**config.mk**
```make
export PLATFORM = ihp-sg13g2
export DESIGN_NAME = soc_addr_decoder
export DESIGN_NICKNAME = d
export VERILOG_FILES = /design/src/rtl/soc_addr_rules_pkg.sv /design/src/rtl/soc_err_slave.sv /design/src/rtl/soc_addr_decoder.sv
export SDC_FILE = /design/constraint.sdc
export NUM_CORES = 1
export LEC_CHECK = 0
export ABC_AREA = 1
export BUFFER_PORTS_ARGS = -buffer_cell sg13g2_buf_2
export CAP_MARGIN = 20
export CORE_ASPECT_RATIO = 0.75
export CORE_UTILIZATION = 27
export CTS_BUF_LIST = sg13g2_buf_4 sg13g2_buf_8 sg13g2_buf_16
export DETAILED_ROUTE_END_ITERATION = 7
export PLACE_DENSITY = 0.8
export RECOVER_POWER = 100
export SLEW_MARGIN = 10
export SYNTH_ARGS = -nofsm -noshare
export SYNTH_HDL_FRONTEND = slang
export SYNTH_SLANG_ARGS = --single-unit
```
**constraint.sdc**
```tcl
create_clock -name clk_i -period 1.2 [get_ports clk_i]
set_input_delay 0.12 -clock clk_i [delete_from_list [all_inputs] [get_ports clk_i]]
set_output_delay 0.12 -clock clk_i [all_outputs]
set_load 0.05 [all_outputs]
```
**src/rtl/soc_addr_rules_pkg.sv**
```systemverilog
// Address-map types, the default SoC map and the range-match helper shared by
// the address decoder and anything else that needs the region rules.
package soc_addr_rules_pkg;

  typedef logic [31:0] addr_t;

  // start_addr is inclusive, end_addr is exclusive
  typedef struct packed {
    addr_t start_addr;
    addr_t end_addr;
  } addr_rule_t;

  localparam addr_rule_t ROM_ADDR_RULE = '{
    start_addr: 32'h3000_0000,
    end_addr:   32'h3000_0400
  };

  localparam addr_rule_t INST_SRAM_ADDR_RULE = '{
    start_addr: 32'h2000_0000,
    end_addr:   32'h2000_2000
  };

  localparam int SOC_N_SLV = 2;

  // index 0 = boot ROM, index 1 = instruction SRAM
  localparam addr_rule_t [SOC_N_SLV-1:0] SOC_ADDR_MAP = {INST_SRAM_ADDR_RULE, ROM_ADDR_RULE};

  function automatic logic addr_match(addr_t a, addr_rule_t r);
    return (a >= r.start_addr) && (a < r.end_addr);
  endfunction

endpackage

```
**src/rtl/soc_err_slave.sv**
```systemverilog
// Internal responder for unmapped accesses: grants immediately and answers
// exactly one cycle after each handshake, one response per cycle.
// SOC_ADDR_DEC_ERR_RESP_EN: when defined the response carries err_o=1,
// otherwise the access is silently absorbed (err_o=0).
module soc_err_slave (
  input  logic clk_i,
  input  logic rst_ni,
  input  logic req_i,
  output logic gnt_o,
  output logic rvalid_o,
  output logic err_o
);

`ifdef SOC_ADDR_DEC_ERR_RESP_EN
  localparam logic ERR_EN = 1'b1;
`else
  localparam logic ERR_EN = 1'b0;
`endif

  logic pending;

  // the decoder only raises req_i when issue is allowed, so grant is unconditional
  assign gnt_o = 1'b1;

  // remember a handshake so it is answered on the following cycle
  always_ff @(posedge clk_i) begin
    if (!rst_ni) pending <= 1'b0;
    else         pending <= req_i & gnt_o;
  end

  assign rvalid_o = pending;
  assign err_o    = pending & ERR_EN;

endmodule

```
**src/rtl/soc_addr_decoder.sv**
```systemverilog
// Single-master, N-slave OBI-style address decoder. Requests are routed by an
// N-entry address map (lowest matching index wins); unmapped addresses go to an
// internal error responder. Outstanding transactions are restricted to one
// target at a time so responses come back in order without reorder storage.
// SOC_ADDR_DEC_ERR_RESP_EN selects whether unmapped accesses report err_o=1.
module soc_addr_decoder
  import soc_addr_rules_pkg::*;
#(
  parameter int                         N_SLV           = 2,
  parameter int                         MAX_OUTSTANDING = 2,
  parameter addr_rule_t [N_SLV-1:0]     ADDR_MAP        = SOC_ADDR_MAP
) (
  input  logic                          clk_i,
  input  logic                          rst_ni,
  // master side
  input  logic                          req_i,
  output logic                          gnt_o,
  input  logic [31:0]                   addr_i,
  input  logic                          we_i,
  input  logic [3:0]                    be_i,
  input  logic [31:0]                   wdata_i,
  output logic                          rvalid_o,
  output logic [31:0]                   rdata_o,
  output logic                          err_o,
  // slave side
  output logic [N_SLV-1:0]              slv_req_o,
  input  logic [N_SLV-1:0]              slv_gnt_i,
  output logic [31:0]                   slv_addr_o,
  output logic                          slv_we_o,
  output logic [3:0]                    slv_be_o,
  output logic [31:0]                   slv_wdata_o,
  input  logic [N_SLV-1:0]              slv_rvalid_i,
  input  logic [N_SLV-1:0][31:0]        slv_rdata_i,
  input  logic [N_SLV-1:0]              slv_err_i
);

  localparam int TGT_W = $clog2(N_SLV + 1);
  localparam int CNT_W = $clog2(MAX_OUTSTANDING + 1);
  localparam logic [TGT_W-1:0] ERR_TGT = TGT_W'(N_SLV);
  localparam logic [CNT_W-1:0] CNT_MAX = CNT_W'(MAX_OUTSTANDING);

  logic [CNT_W-1:0] cnt;
  logic [TGT_W-1:0] tgt;
  logic [TGT_W-1:0] dec;
  logic             issue_ok;
  logic             hs;
  logic             err_req, err_gnt, err_rvalid, err_err;

  assign slv_addr_o  = addr_i;
  assign slv_we_o    = we_i;
  assign slv_be_o    = be_i;
  assign slv_wdata_o = wdata_i;

  // priority decode: scan downwards so the lowest matching index wins
  always_comb begin
    dec = ERR_TGT;
    for (int i = N_SLV - 1; i >= 0; i--)
      if (addr_match(addr_i, ADDR_MAP[i])) dec = TGT_W'(i);
  end

  // issue uses the registered count, so a new target waits until cnt has
  // actually drained to zero (the cycle after the last response)
  assign issue_ok = (cnt == '0) || ((cnt < CNT_MAX) && (dec == tgt));

  // route the request and its grant to/from the decoded target
  always_comb begin
    slv_req_o = '0;
    gnt_o     = 1'b0;
    err_req   = 1'b0;
    if (issue_ok) begin
      if (dec == ERR_TGT) begin
        err_req = req_i;
        gnt_o   = err_gnt;
      end
      for (int i = 0; i < N_SLV; i++) begin
        if (dec == TGT_W'(i)) begin
          slv_req_o[i] = req_i;
          gnt_o        = slv_gnt_i[i];
        end
      end
    end
  end

  // return the response of the outstanding target; anything while idle is dropped
  always_comb begin
    rvalid_o = 1'b0;
    rdata_o  = '0;
    err_o    = 1'b0;
    if (cnt != '0) begin
      if (tgt == ERR_TGT) begin
        rvalid_o = err_rvalid;
        err_o    = err_err;
      end
      for (int i = 0; i < N_SLV; i++) begin
        if (tgt == TGT_W'(i)) begin
          rvalid_o = slv_rvalid_i[i];
          rdata_o  = slv_rvalid_i[i] ? slv_rdata_i[i] : '0;
          err_o    = slv_rvalid_i[i] & slv_err_i[i];
        end
      end
    end
  end

  assign hs = req_i & gnt_o;

  // outstanding count and target; handshake plus response in one cycle nets to zero
  always_ff @(posedge clk_i) begin
    if (!rst_ni) begin
      cnt <= '0;
      tgt <= '0;
    end else begin
      if (hs) tgt <= dec;
      case ({hs, rvalid_o})
        2'b10:   cnt <= cnt + CNT_W'(1);
        2'b01:   cnt <= cnt - CNT_W'(1);
        default: cnt <= cnt;
      endcase
    end
  end

  soc_err_slave u_err_slave (
    .clk_i    (clk_i),
    .rst_ni   (rst_ni),
    .req_i    (err_req),
    .gnt_o    (err_gnt),
    .rvalid_o (err_rvalid),
    .err_o    (err_err)
  );

endmodule
```
Yosys cells after proc, flatten, opt, wreduce, memory -nomap -nowiden
Index checks and enable logic that the tools add are counted.
Storage, ports and cells
  bits in registers: 5
  input bits: 142
  output and inout port bits: 106
  word-level logic and storage cells: 52
Cells by class
  add/sub/neg operators: 2
  order comparisons: 5
  equal/unequal tests: 7
  mux-type cells: 22
  bitwise gates (word level): 3
  reductions and logical operators: 10
Operators by type and width (number)
  $mux 32: 5
  $ge 32x30->1 const B: 2
  $lt 32x30->1 const B: 2
  $mux 1: 13
  $eq 2x1->1 const B: 3
  $eq 2x2->1 const B: 3
  $logic_not 2->1: 3
  $mux 2: 3
  $pmux 2 s2: 1
  $reduce_bool 2->1: 2
  $and 1x1->1: 3
  $logic_and 1x1->1: 3
  $reduce_and 3->1: 1
  $add 2x1->2 const B: 1
  $eq 2x2->1: 1
  $lt 2x2->1 const B: 1
  $sub 2x1->2 const B: 1
  $logic_or 1x1->1: 1

Depth between registers and ports, before layout
Gate-level depths: netlist (run 1).
  word-level depth: 12
  depth in mapped cells: 14
  gate-level depth less buffers: 14

Hierarchy
From an unflattened synthesis (run 1), not the netlist that was laid out.
Second synthesis, totals
  cells, all modules: 238
  area total of the unflattened synthesis: 2137.9 um^2
Modules (own cells, without submodules)
  soc_addr_decoder: times used 1, cells each 231, area an instance 2041.8 um^2, seq. area each 196.0 um^2
  soc_err_slave: times used 1, cells each 7, area an instance 96.2 um^2, seq. area each 49.0 um^2

Least setup slack after synthesis (run 1)
OpenSTA, ideal clock, no wires.
  kind: input port to output port
  from: input addr_i[17]
  to: output slv_req_o[0]
  arrival time: 1.089 ns
  data required time: 1.080 ns
  path slack: -0.009 ns
  stages on the path: 11
  path buffers: 0
  cell sequence: nor2_2 > nand2_2 > nor2_2 > nand3_1 > nand2_2 > nand2b_2 > nor2b_2 > nand2_2 > nand2_2 > nand2_1 > nor2_1
Between the ends
  cells in the longest elaborated chain, start to end: 8
  elaborated cells between the ends (all ways): 14
  those cells by class: 4 x order compare; 1 x eq/ne; 4 x mux; 5 x reduce/logical
Ends and longest elaborated chain
  from (decl): line soc_addr_decoder.sv:18  | input logic [31:0] addr_i,
  $ge 32x30->1 or $lt 32x30->1 (tied branches): line soc_addr_rules_pkg.sv:29  | return (a >= r.start_addr) && (a < r.end_addr);
  $logic_and 1x1->1: line soc_addr_rules_pkg.sv:29
  $mux 2: line soc_addr_decoder.sv:58  | if (addr_match(addr_i, ADDR_MAP[i])) dec = TGT_W'(i);
  $mux 2 *: line soc_addr_decoder.sv:58
  $eq 2x2->1: line soc_addr_decoder.sv:63  | assign issue_ok = (cnt == '0) || ((cnt < CNT_MAX) && (dec == tgt));
  $logic_and 1x1->1: line soc_addr_decoder.sv:63
  $logic_or 1x1->1: line soc_addr_decoder.sv:63
  $mux 2 *: line soc_addr_decoder.sv:70  | if (issue_ok) begin
  to (decl): line soc_addr_decoder.sv:26  | output logic [N_SLV-1:0] slv_req_o,
Every way passes the cells marked *; elsewhere a longest branch is shown, timed or not.

Worst setup path after layout (run 1)
  from: input addr_i[24]
  to: register tgt[1]
Between the ends
  cells in the longest elaborated chain, start to end: 10
  elaborated cells between the ends (all ways): 19
  those cells by class: 4 x order compare; 3 x eq/ne; 6 x mux; 1 x bitwise; 5 x reduce/logical
Ends and longest elaborated chain
  $ge 32x30->1 or $lt 32x30->1 (tied branches): line soc_addr_rules_pkg.sv:29
  $logic_and 1x1->1: line soc_addr_rules_pkg.sv:29
  $mux 2: line soc_addr_decoder.sv:58
  $mux 2 *: line soc_addr_decoder.sv:58
  $eq 2x2->1: line soc_addr_decoder.sv:71  | if (dec == ERR_TGT) begin
  $mux 1: line soc_addr_decoder.sv:71
  $mux 1 (2 in a row): line soc_addr_decoder.sv:76  | if (dec == TGT_W'(i)) begin
  $mux 1: line soc_addr_decoder.sv:70
  $and 1x1->1: line soc_addr_decoder.sv:104  | assign hs = req_i & gnt_o;
  to (signal assigned): line soc_addr_decoder.sv:110  | tgt <= '0;
  to (signal assigned): line soc_addr_decoder.sv:112  | if (hs) tgt <= dec;
  to (decl): line soc_addr_decoder.sv:43  | logic [TGT_W-1:0] tgt;
Marked as above.
A chain may end at the register's enable or synchronous reset.

==> qor.yml, run 1 <==
die:
  die_area_um2: 15200
  dieHeight_um: 111
  rows: 19
  pin_count: 248
  core_region_area_um2: 7270
  die_w_um: 137
  tap_cells: 0
  start_util: 0.289
clocking:
  cts_max_path_buffers: 2
  clkTransAtPathRegs_ns: 0.03
  cts_htree_levels: 1
  insertion_delay_ns: 0.16
  cts_made_buffers: 3
  cts_tree: "done"
  root_buffer: "buf_4"
  clock-sinks: 5
place:
  place_ws_ns: -0.133
  portBuffers: 153
  globalplace.congestion: 0.592
  dp_hpwl_um: 8320
sta:
  tightest_slew_ns: 0.237
  slew_headroom: 0.905
  setup_violations: 10
  min_period_ns: 1.26
  finalCritPeriodShare: 1.05
  drv_fanout: 0
  clock-skew-final_ns: 0.00276
  worst_slack_ns: -0.0607
  hold_viol_final: 0
  drv_slew: 0
  fmax_mhz: 793
  rsz0062_at_grt: "true"
pwr:
  p_leak_nw: 232
  finalPower_mw: 1.79
  ir_worst_vdd_mv: 13.9
  powerDensity_nw_per_um2: 410
worst_setup_path:
  critPathMaxFanout: 3
  crit_type: "input port to flop"
  end_kind: "flop"
  cp.arrival_ns: 1.30
  start_kind: "input port"
  crit_required_ns: 1.24
route:
  drc: 0
  wl_per_cell_um: 28.2
  drt-pass1-iter-count: 4
  ant_nets: 0
  wl_um: 10600
  drt-initial-drc-count: 110
  avgViaCountPerCell: 5.24
  vias: 1974
cells_and_area:
  num-nets-final: 520
  area_delta_synth_final_pct: 108
  nFillCells: 408
  diodes: 0
  final_util: 0.602
  seq_area_um2: 249
  drive_gt1_frac: 0.578
  multi_input_area_um2: 1330
synth:
  ys_seq_elements: 5
  synth_cells: 228
  syn_area_per_cell_um2: 9.22
  synth.distinct_cells: 19
  yosysSeqAreaShare: 0.117
  syn-cell-area_um2: 2100
  synth.yosys.warnings: 1
global_route:
  grt_max_degree: 9
  grt_pass1_wl_um: 14100
  overflow: 0
  grt_pass1_vias: 1979
  grt_use_total: 0.0827
  antenna_found_initial: 0
min_path:
  hold_path.class: "input port to flop"
outcome:
  violations: "negative setup slack"
  status: "finished, violations left"
run:
  cap_violations: 0
-- cell usage in the layout, fill, tap and decap left out, types with 2 or more instances in the layout --
master / netlist / layout
o21ai_1: 2 / 2
nand3_1: 14 / 14
a22oi_1: 33 / 33
buf_4: 0 / 5
nand2_2: 10 / 11
inv_1: 13 / 10
tiehi: 1 / 5
buf_2: 0 / 101
buf_1: 78 / 67
a21oi_2: 1 / 2
nand2b_1: 2 / 2
dfrbpq_1: 5 / 3
dfrbpq_2: 0 / 2
buf_8: 0 / 47
nor2_1: 42 / 11
nor3_1: 2 / 2
inv_2: 0 / 4
nor2b_2: 2 / 2
buf_16: 0 / 2
nor2_2: 10 / 41
nand2_1: 9 / 8
-- state kept, by name, indices dropped and copies added (netlist names) --
signal,flops
cnt,2
tgt,2
u_err_slave.rvalid_o,1
-- per-stage QoR --
| step | instances | hold WS, ns | setup TNS, ns | instance area, um2 |
|---|---|---|---|---|
| floorplan | 232 | 0.207 | -0.0181 | 2130 |
| global placement | 350 | 0.240 | -0.148 | 3320 |
| detailed placement | 352 | 0.240 | -0.900 | 3330 |
| CTS | 367 | 0.143 | -0.00300 | 3880 |
| global route | 377 | 0.157 | -2.91 | 4380 |
| finish | 377 | 0.148 | -0.229 | 4380 |
-- per-layer routing --
| layer | share of wire | wire length, um | GRT usage |
|---|---|---|---|
| Metal3 | 0.40 | 4210 | 0.129 |
| Metal5 | 0 | 0 | 0 |
| Metal2 | 0.58 | 6150 | 0.213 |
| Metal4 | 0.025 | 269 | 0.000627 |
-- area by class of cell --
| class | instances | area share |
|---|---|---|
| timing repair buffer | 219 | 0.601 |
| inverter | 13 | 0.0178 |
| tie | 5 | 0.00829 |
| multi-input combinational | 131 | 0.305 |
| clock inverter | 1 | 0.00124 |
| sequential | 5 | 0.0568 |
| clock buffer | 3 | 0.00995 |
-- kinds of logic (layout without fill, tap and decap cells) --
family                 after synthesis  count (layout)  share of synthesized area
AO/OA/AOI/OAI                       37              37                      0.190
buffers and inverters               91             236                      0.303
flip-flops                           5               5                      0.117
other                                1               5                    0.00346
AND/OR/NAND/NOR                     94              94                      0.386
-- path summary, 6_finish.rpt --
check	depth (start not counted)	slack (ns)	startpoint	to
setup / recovery	16	-0.06	addr_i[24]	tgt[1]
hold / removal	3	0.15	rst_ni	cnt[1]
setup reg to reg	12	0.01	tgt[0]	tgt[1]
hold reg to reg	2	0.34	cnt[1]	cnt[1]
-- Yosys cell counts, drive strengths merged --
cell	n	share of area
nor2	52	0.20
nand4	1	0.0052
a21oi	2	0.011
nor2b	2	0.012
nand2	19	0.083
nor3	2	0.0086
dfrbpq	5	0.12
tiehi	1	0.0035
inv	13	0.034
nand2b	3	0.016
a22oi	33	0.17
nand3	14	0.060
o21ai	2	0.0086
and2	1	0.0043
buf	78	0.27
-- report_power, final --
part           total (mW)  switching, mW  internal [mW]
combinational        1.36          0.748          0.616
sequential          0.284         0.0161          0.268
clock               0.144         0.0504         0.0936
-- timing repair --
action / in CTS / in global routing
hold buffers: 0 / 0
setup endpoints to repair: 34 / 40
pin swaps: 13 / 26
resized for setup: 73 / 63
gates cloned: 0 / 0
setup buffers: 11 / 10
-- critical path, cell delays in order --
cell,delay [ns]
buf_16,0.06
nor2_2,0.06
nand2_2,0.06
nor2_2,0.09
nand3_1,0.15
buf_1,0.10
nand3_1,0.04
nand2_1,0.07
nand2_2,0.04
nand2_2,0.05
buf_2,0.08
nand3_1,0.06
buf_1,0.10
buf_1,0.09
nand3_1,0.07
nand2b_1,0.05
No activity file was read; power rests on OpenSTA's default activity.
==> run 2: changes to the inputs <==
--- a/config.mk
+++ b/config.mk
@@ -12,7 +12,8 @@
 export CORE_UTILIZATION = 27
 export CTS_BUF_LIST = sg13g2_buf_4 sg13g2_buf_8 sg13g2_buf_16
 export DETAILED_ROUTE_END_ITERATION = 7
-export PLACE_DENSITY = 0.8
+export GPL_TIMING_DRIVEN = 0
+export PLACE_DENSITY = 0.82
 export RECOVER_POWER = 100
 export SLEW_MARGIN = 10
 export SYNTH_ARGS = -nofsm -noshare
==> run 2 against run 1 <==
Net effect:
- the flow still finishes with violations (negative setup slack)
- via count up 21%
- worst hold slack improved by 0.0046 ns
- global-route usage grew 2.8 points
- sequential power rose by 1%
- largest cell class unchanged
- largest power group unchanged
==> qor.yml, run 2 (synthesis results as in run 1) <==
outcome:
  status: "finished, violations left"
  violations: "negative setup slack"
worst_setup_path:
  critPathTopFamily: "simple AND/OR/NAND/NOR gates"
  crit_required_ns: 1.24
  crit_type: "input port to flop"
  ff2ff_path_depth: 11
  path_cells: "buf_2 > nor2_2 > nand2_2 > nor2_2 > nand3_1 > nand2_2 > nand2b_2 > nor2b_2 > nand2_2 > nand2_2 > buf_1 > nand4_1 > nand2_2 > nand2_2 > nor2b_2"
  critPathMaxFanout: 4
  crit_path_frequent_cell: "nand2_2"
  cp.arrival_ns: 1.29
  end_kind: "flop"
  worst-path-buf-inv: 2
  r2r_slack_ns: 0.03
  cpPeakStageDelay_ns: 0.16
  start_kind: "input port"
  crit-reg2reg-launch: "tgt[0]"
  slowest_stage: "nand4_1"
  r2r-end: "cnt[0]"
cells_and_area:
  num-nets-final: 620
  diodes: 0
  mostFrequentLayoutCells: "166 x buf_1, 94 x buf_2, 49 x buf_8"
  layout_commonest_cell: "buf_1"
  multi_input_area_um2: 1350
  area_delta_synth_final_pct: 153
  final_cells: 477
  drive_gt1_frac: 0.468
  seq_area_um2: 249
  nFillCells: 372
route:
  drc: 0
  wl_um: 14800
  drt-initial-drc-count: 104
  wl_per_cell_um: 30.9
  avgViaCountPerCell: 5.01
  ant_nets: 0
  vias: 2390
  drt-pass1-iter-count: 4
sta:
  worst_slack_ns: -0.0495
  tightest_slew_ns: 0.247
  setup_violations: 6
  finalCritPeriodShare: 1.04
  slew_headroom: 0.902
  rsz0062_at_grt: "true"
  hold_viol_final: 0
  setup_tns_ns: -0.212
  drv_slew: 0
  min_period_ns: 1.25
  fmax_mhz: 800
  clock-skew-final_ns: 0.00320
  drv_fanout: 0
pwr:
  powerDensity_nw_per_um2: 393
  p_leak_nw: 186
  finalPower_mw: 2.09
  ir_worst_vdd_mv: 4.85
clocking:
  clkTransAtPathRegs_ns: 0.03
  cts_htree_levels: 1
  clock-sinks: 5
  cts_tree: "done"
  insertion_delay_ns: 0.16
  cts_made_buffers: 3
  root_buffer: "buf_4"
  ctsHoldBuffers: 0
  cts_max_path_buffers: 2
die:
  rows: 19
  die_area_um2: 15200
  dieHeight_um: 111
  core_region_area_um2: 7270
  pin_count: 248
  start_util: 0.289
  tap_cells: 0
  die_w_um: 137
global_route:
  grt_pass1_vias: 2274
  grt_use_total: 0.111
  grt_pass1_wl_um: 18700
  grt_max_degree: 9
  overflow: 0
  antenna_found_initial: 0
run:
  cap_violations: 0
min_path:
  hold_depth: 3
  worstHoldEndpoint: "cnt[1]"
  worstHoldStart: "rst_ni"
  hold_path.class: "input port to flop"
place:
  portBuffers: 200
  dp_hpwl_um: 11100
  globalplace.congestion: 0.592
  place_ws_ns: -0.220
  post-place-cells: 441
run 2: cell count changes in the layout (fill, tap and decap cells not counted), sizes merged:
cell  before  now
buf      222  322
run 2: worst max path at each step:
stage	slack (ns)	depth (start not counted)	from	to
after floorplan	-0.009	11	addr_i[17]	slv_req_o[0]
after global placement	-0.20	15	addr_i[17]	cnt[0]
after detailed placement	-0.22	15	addr_i[23]	cnt[0]
after CTS	-0.007	8	tgt[1]	err_o
after global routing	-0.18	13	addr_i[17]	slv_req_o[1]
final	-0.05	15	addr_i[25]	cnt[0]
run 2: final cells by class:
class | count | area share
Multi-Input combinational cell | 131 | 0.254
Buffer | 78 | 0.125
Clock inverter | 1 | 0.00102
Timing Repair Buffer | 241 | 0.542
Tie cell | 5 | 0.00683
Sequential cell | 5 | 0.0468
Inverter | 13 | 0.0164
Clock buffer | 3 | 0.00820
run 2: worst min-delay path, stage by stage:
cell     delay, ns
buf_2         0.08
o21ai_1       0.05
nor2_1        0.03
run 2: layer usage:
metal	global-route usage	vias up	routed length, um
Metal3	0.143	90	4990
Metal1	-	1182	-
Metal5	0	-	0
Metal2	0.328	1118	9180
Metal4	0	0	578
run 2: power by group:
part | internal, mW | switching (mW) | total [mW]
Sequential | 0.269 | 0.0199 | 0.288
Combinational | 0.714 | 0.947 | 1.66
Clock | 0.0934 | 0.0461 | 0.140
run 2: metrics by stage:
| step | hold WS, ns | cell area, um2 | utilization |
|---|---|---|---|
| 5_1_grt | 0.164 | 5310 | 0.730 |
| 3_3_place_gp | 0.307 | 3940 | 0.542 |
| 6_report | 0.153 | 5310 | 0.730 |
| 4_1_cts | 0.147 | 4920 | 0.677 |
| 3_5_place_dp | 0.314 | 4010 | 0.551 |
| 2_1_floorplan | 0.207 | 2130 | - |
run 2: what timing repair did:
| item | CTS | global route |
|---|---|---|
| gates cloned | 0 | 0 |
| gates resized for setup | 123 | 50 |
| pin swaps | 16 | 39 |
| setup buffers | 20 | 16 |
| endpoints found under the setup margin | 36 | 42 |
| hold endpoints to repair | 0 | 0 |
==> run 3: changes to the inputs <==
--- a/config.mk
+++ b/config.mk
@@ -13,6 +13,7 @@
 export CTS_BUF_LIST = sg13g2_buf_4 sg13g2_buf_8 sg13g2_buf_16
 export DETAILED_ROUTE_END_ITERATION = 7
 export GPL_TIMING_DRIVEN = 0
+export MAX_ROUTING_LAYER = Metal4
 export PLACE_DENSITY = 0.82
 export RECOVER_POWER = 100
 export SLEW_MARGIN = 10
==> run 3 against run 2 <==
Net effect:
- sequential power is essentially flat
- routed wire length is 0.22% lower
- sequential share of layout area unchanged
- design area did not move
- the run still ends with negative setup slack unresolved
- critical path depth up 1
- clock power barely moved
- flip-flop and latch count stayed put
- count of clock-buffer cells in the layout did not move
- critical endpoint unchanged
==> qor.yml, run 3 (synthesis results as in run 1) <==
min_path:
  hold_depth: 3
  worstHoldStart: "rst_ni"
  hold_path.class: "input port to flop"
  worstHoldEndpoint: "cnt[0]"
route:
  drc: 0
  wl_um: 14700
  vias: 2394
  wl_per_cell_um: 30.9
  drt-initial-drc-count: 126
  avgViaCountPerCell: 5.02
  ant_nets: 0
  drt-pass1-iter-count: 4
outcome:
  status: "finished, violations left"
  violations: "negative setup slack"
global_route:
  grt_use_total: 0.155
  grt_pass1_vias: 2294
  antenna_found_initial: 0
  overflow: 0
  grt_max_degree: 9
  grt_pass1_wl_um: 18700
worst_setup_path:
  ff2ff_path_depth: 11
  start_kind: "input port"
  end_kind: "flop"
  critPathMaxFanout: 4
  r2r_slack_ns: 0.04
  crit-reg2reg-launch: "tgt[0]"
  r2r-end: "cnt[1]"
  crit_required_ns: 1.24
  cp-startpoint: "addr_i[25]"
  cp.arrival_ns: 1.28
  crit_type: "input port to flop"
place:
  portBuffers: 200
  globalplace.congestion: 0.742
  place_ws_ns: -0.220
  dp_hpwl_um: 11100
sta:
  hold_viol_final: 0
  setup_violations: 6
  rsz0062_at_grt: "true"
  drv_slew: 0
  drv_fanout: 0
  finalCritPeriodShare: 1.04
  min_period_ns: 1.25
  tightest_slew_ns: 0.250
  worst_slack_ns: -0.0466
  slew_headroom: 0.900
  fmax_mhz: 802
  clock-skew-final_ns: 0.00322
pwr:
  powerDensity_nw_per_um2: 393
  p_leak_nw: 186
  ir_worst_vdd_mv: 4.85
run:
  cap_violations: 0
die:
  tap_cells: 0
  die_area_um2: 15200
  pin_count: 248
  dieHeight_um: 111
  core_region_area_um2: 7270
  rows: 19
  die_w_um: 137
  start_util: 0.289
cells_and_area:
  layout_commonest_cell: "buf_1"
  num-nets-final: 620
  diodes: 0
  mostFrequentLayoutCells: "166 x buf_1, 94 x buf_2, 49 x buf_8"
  drive_gt1_frac: 0.468
  nFillCells: 372
  final_util: 0.730
  area_delta_synth_final_pct: 153
clocking:
  cts_made_buffers: 3
  root_buffer: "buf_4"
  clock-sinks: 5
  clkTransAtPathRegs_ns: 0.03
  cts_htree_levels: 1
  cts_tree: "done"
  cts_max_path_buffers: 2
  insertion_delay_ns: 0.16
run 3: cell counts in the layout (fill, tap and decap cells not counted):
Identical to the previous run, type by type.
run 3: worst max-delay path by stage:
stage / endpoint / slack [ns] / cells past startpoint
final: cnt[0] / -0.05 / 16
after global routing: slv_req_o[1] / -0.18 / 13
after CTS: err_o / -0.007 / 8
after detailed placement: cnt[0] / -0.22 / 15
after global placement: cnt[0] / -0.20 / 15
after floorplan: slv_req_o[0] / -0.009 / 11
run 3: repair_timing:
item                       in CTS  in global routing
resized for setup             123                 50
setup buffers                  20                 16
pin swaps                      16                 39
hold buffers                    0                  0
hold endpoints to repair        0                  0
setup endpoints to repair      36                 42
run 3: layout make-up:
class / instances / area (um2) / share of cell area
repair buffers: 241 / 2880 / 0.542
flip-flops and latches: 5 / 249 / 0.0468
tie cells: 5 / 36.3 / 0.00683
clock buffers: 3 / 43.5 / 0.00820
inverters: 13 / 87.1 / 0.0164
multi-input cells: 131 / 1350 / 0.254
clock inverters: 1 / 5.44 / 0.00102
plain buffers: 78 / 664 / 0.125
run 3: where the power goes:
part	switching [mW]	internal (mW)
Sequential	0.0203	0.269
Combinational	0.947	0.713
Clock	0.0461	0.0934
run 3: stage by stage:
step	area, um2	setup TNS, ns	hold WS (ns)	power, mW	std cells
floorplan	2130	-0.0181	0.207	1.03	232
global placement	3940	-0.811	0.307	1.40	432
detailed placement	4010	-2.48	0.314	1.44	441
CTS	4920	-0.0104	0.147	1.87	465
global route	5310	-2.44	0.164	2.18	477
finish	5310	-0.201	0.161	2.09	477
run 3: layer usage:
metal,global-route usage,vias up,wire length (um)
Metal5,-,-,0
Metal4,0,0,578
Metal3,0.143,94,4990
Metal2,0.328,1118,9150
Metal1,-,1182,-
run 3: critical path, cell delays in order:
cell     delay (ns)
buf_2          0.07
nor2_2         0.06
nand2_2        0.06
nor2_2         0.08
nand3_1        0.15
buf_1          0.11
nand3_1        0.04
nand2_1        0.08
nand2_2        0.04
nand2_2        0.08
nand3_1        0.07
buf_1          0.09
nand2_2        0.06
nand3_1        0.05
nand2_1        0.07
nor2b_2        0.04
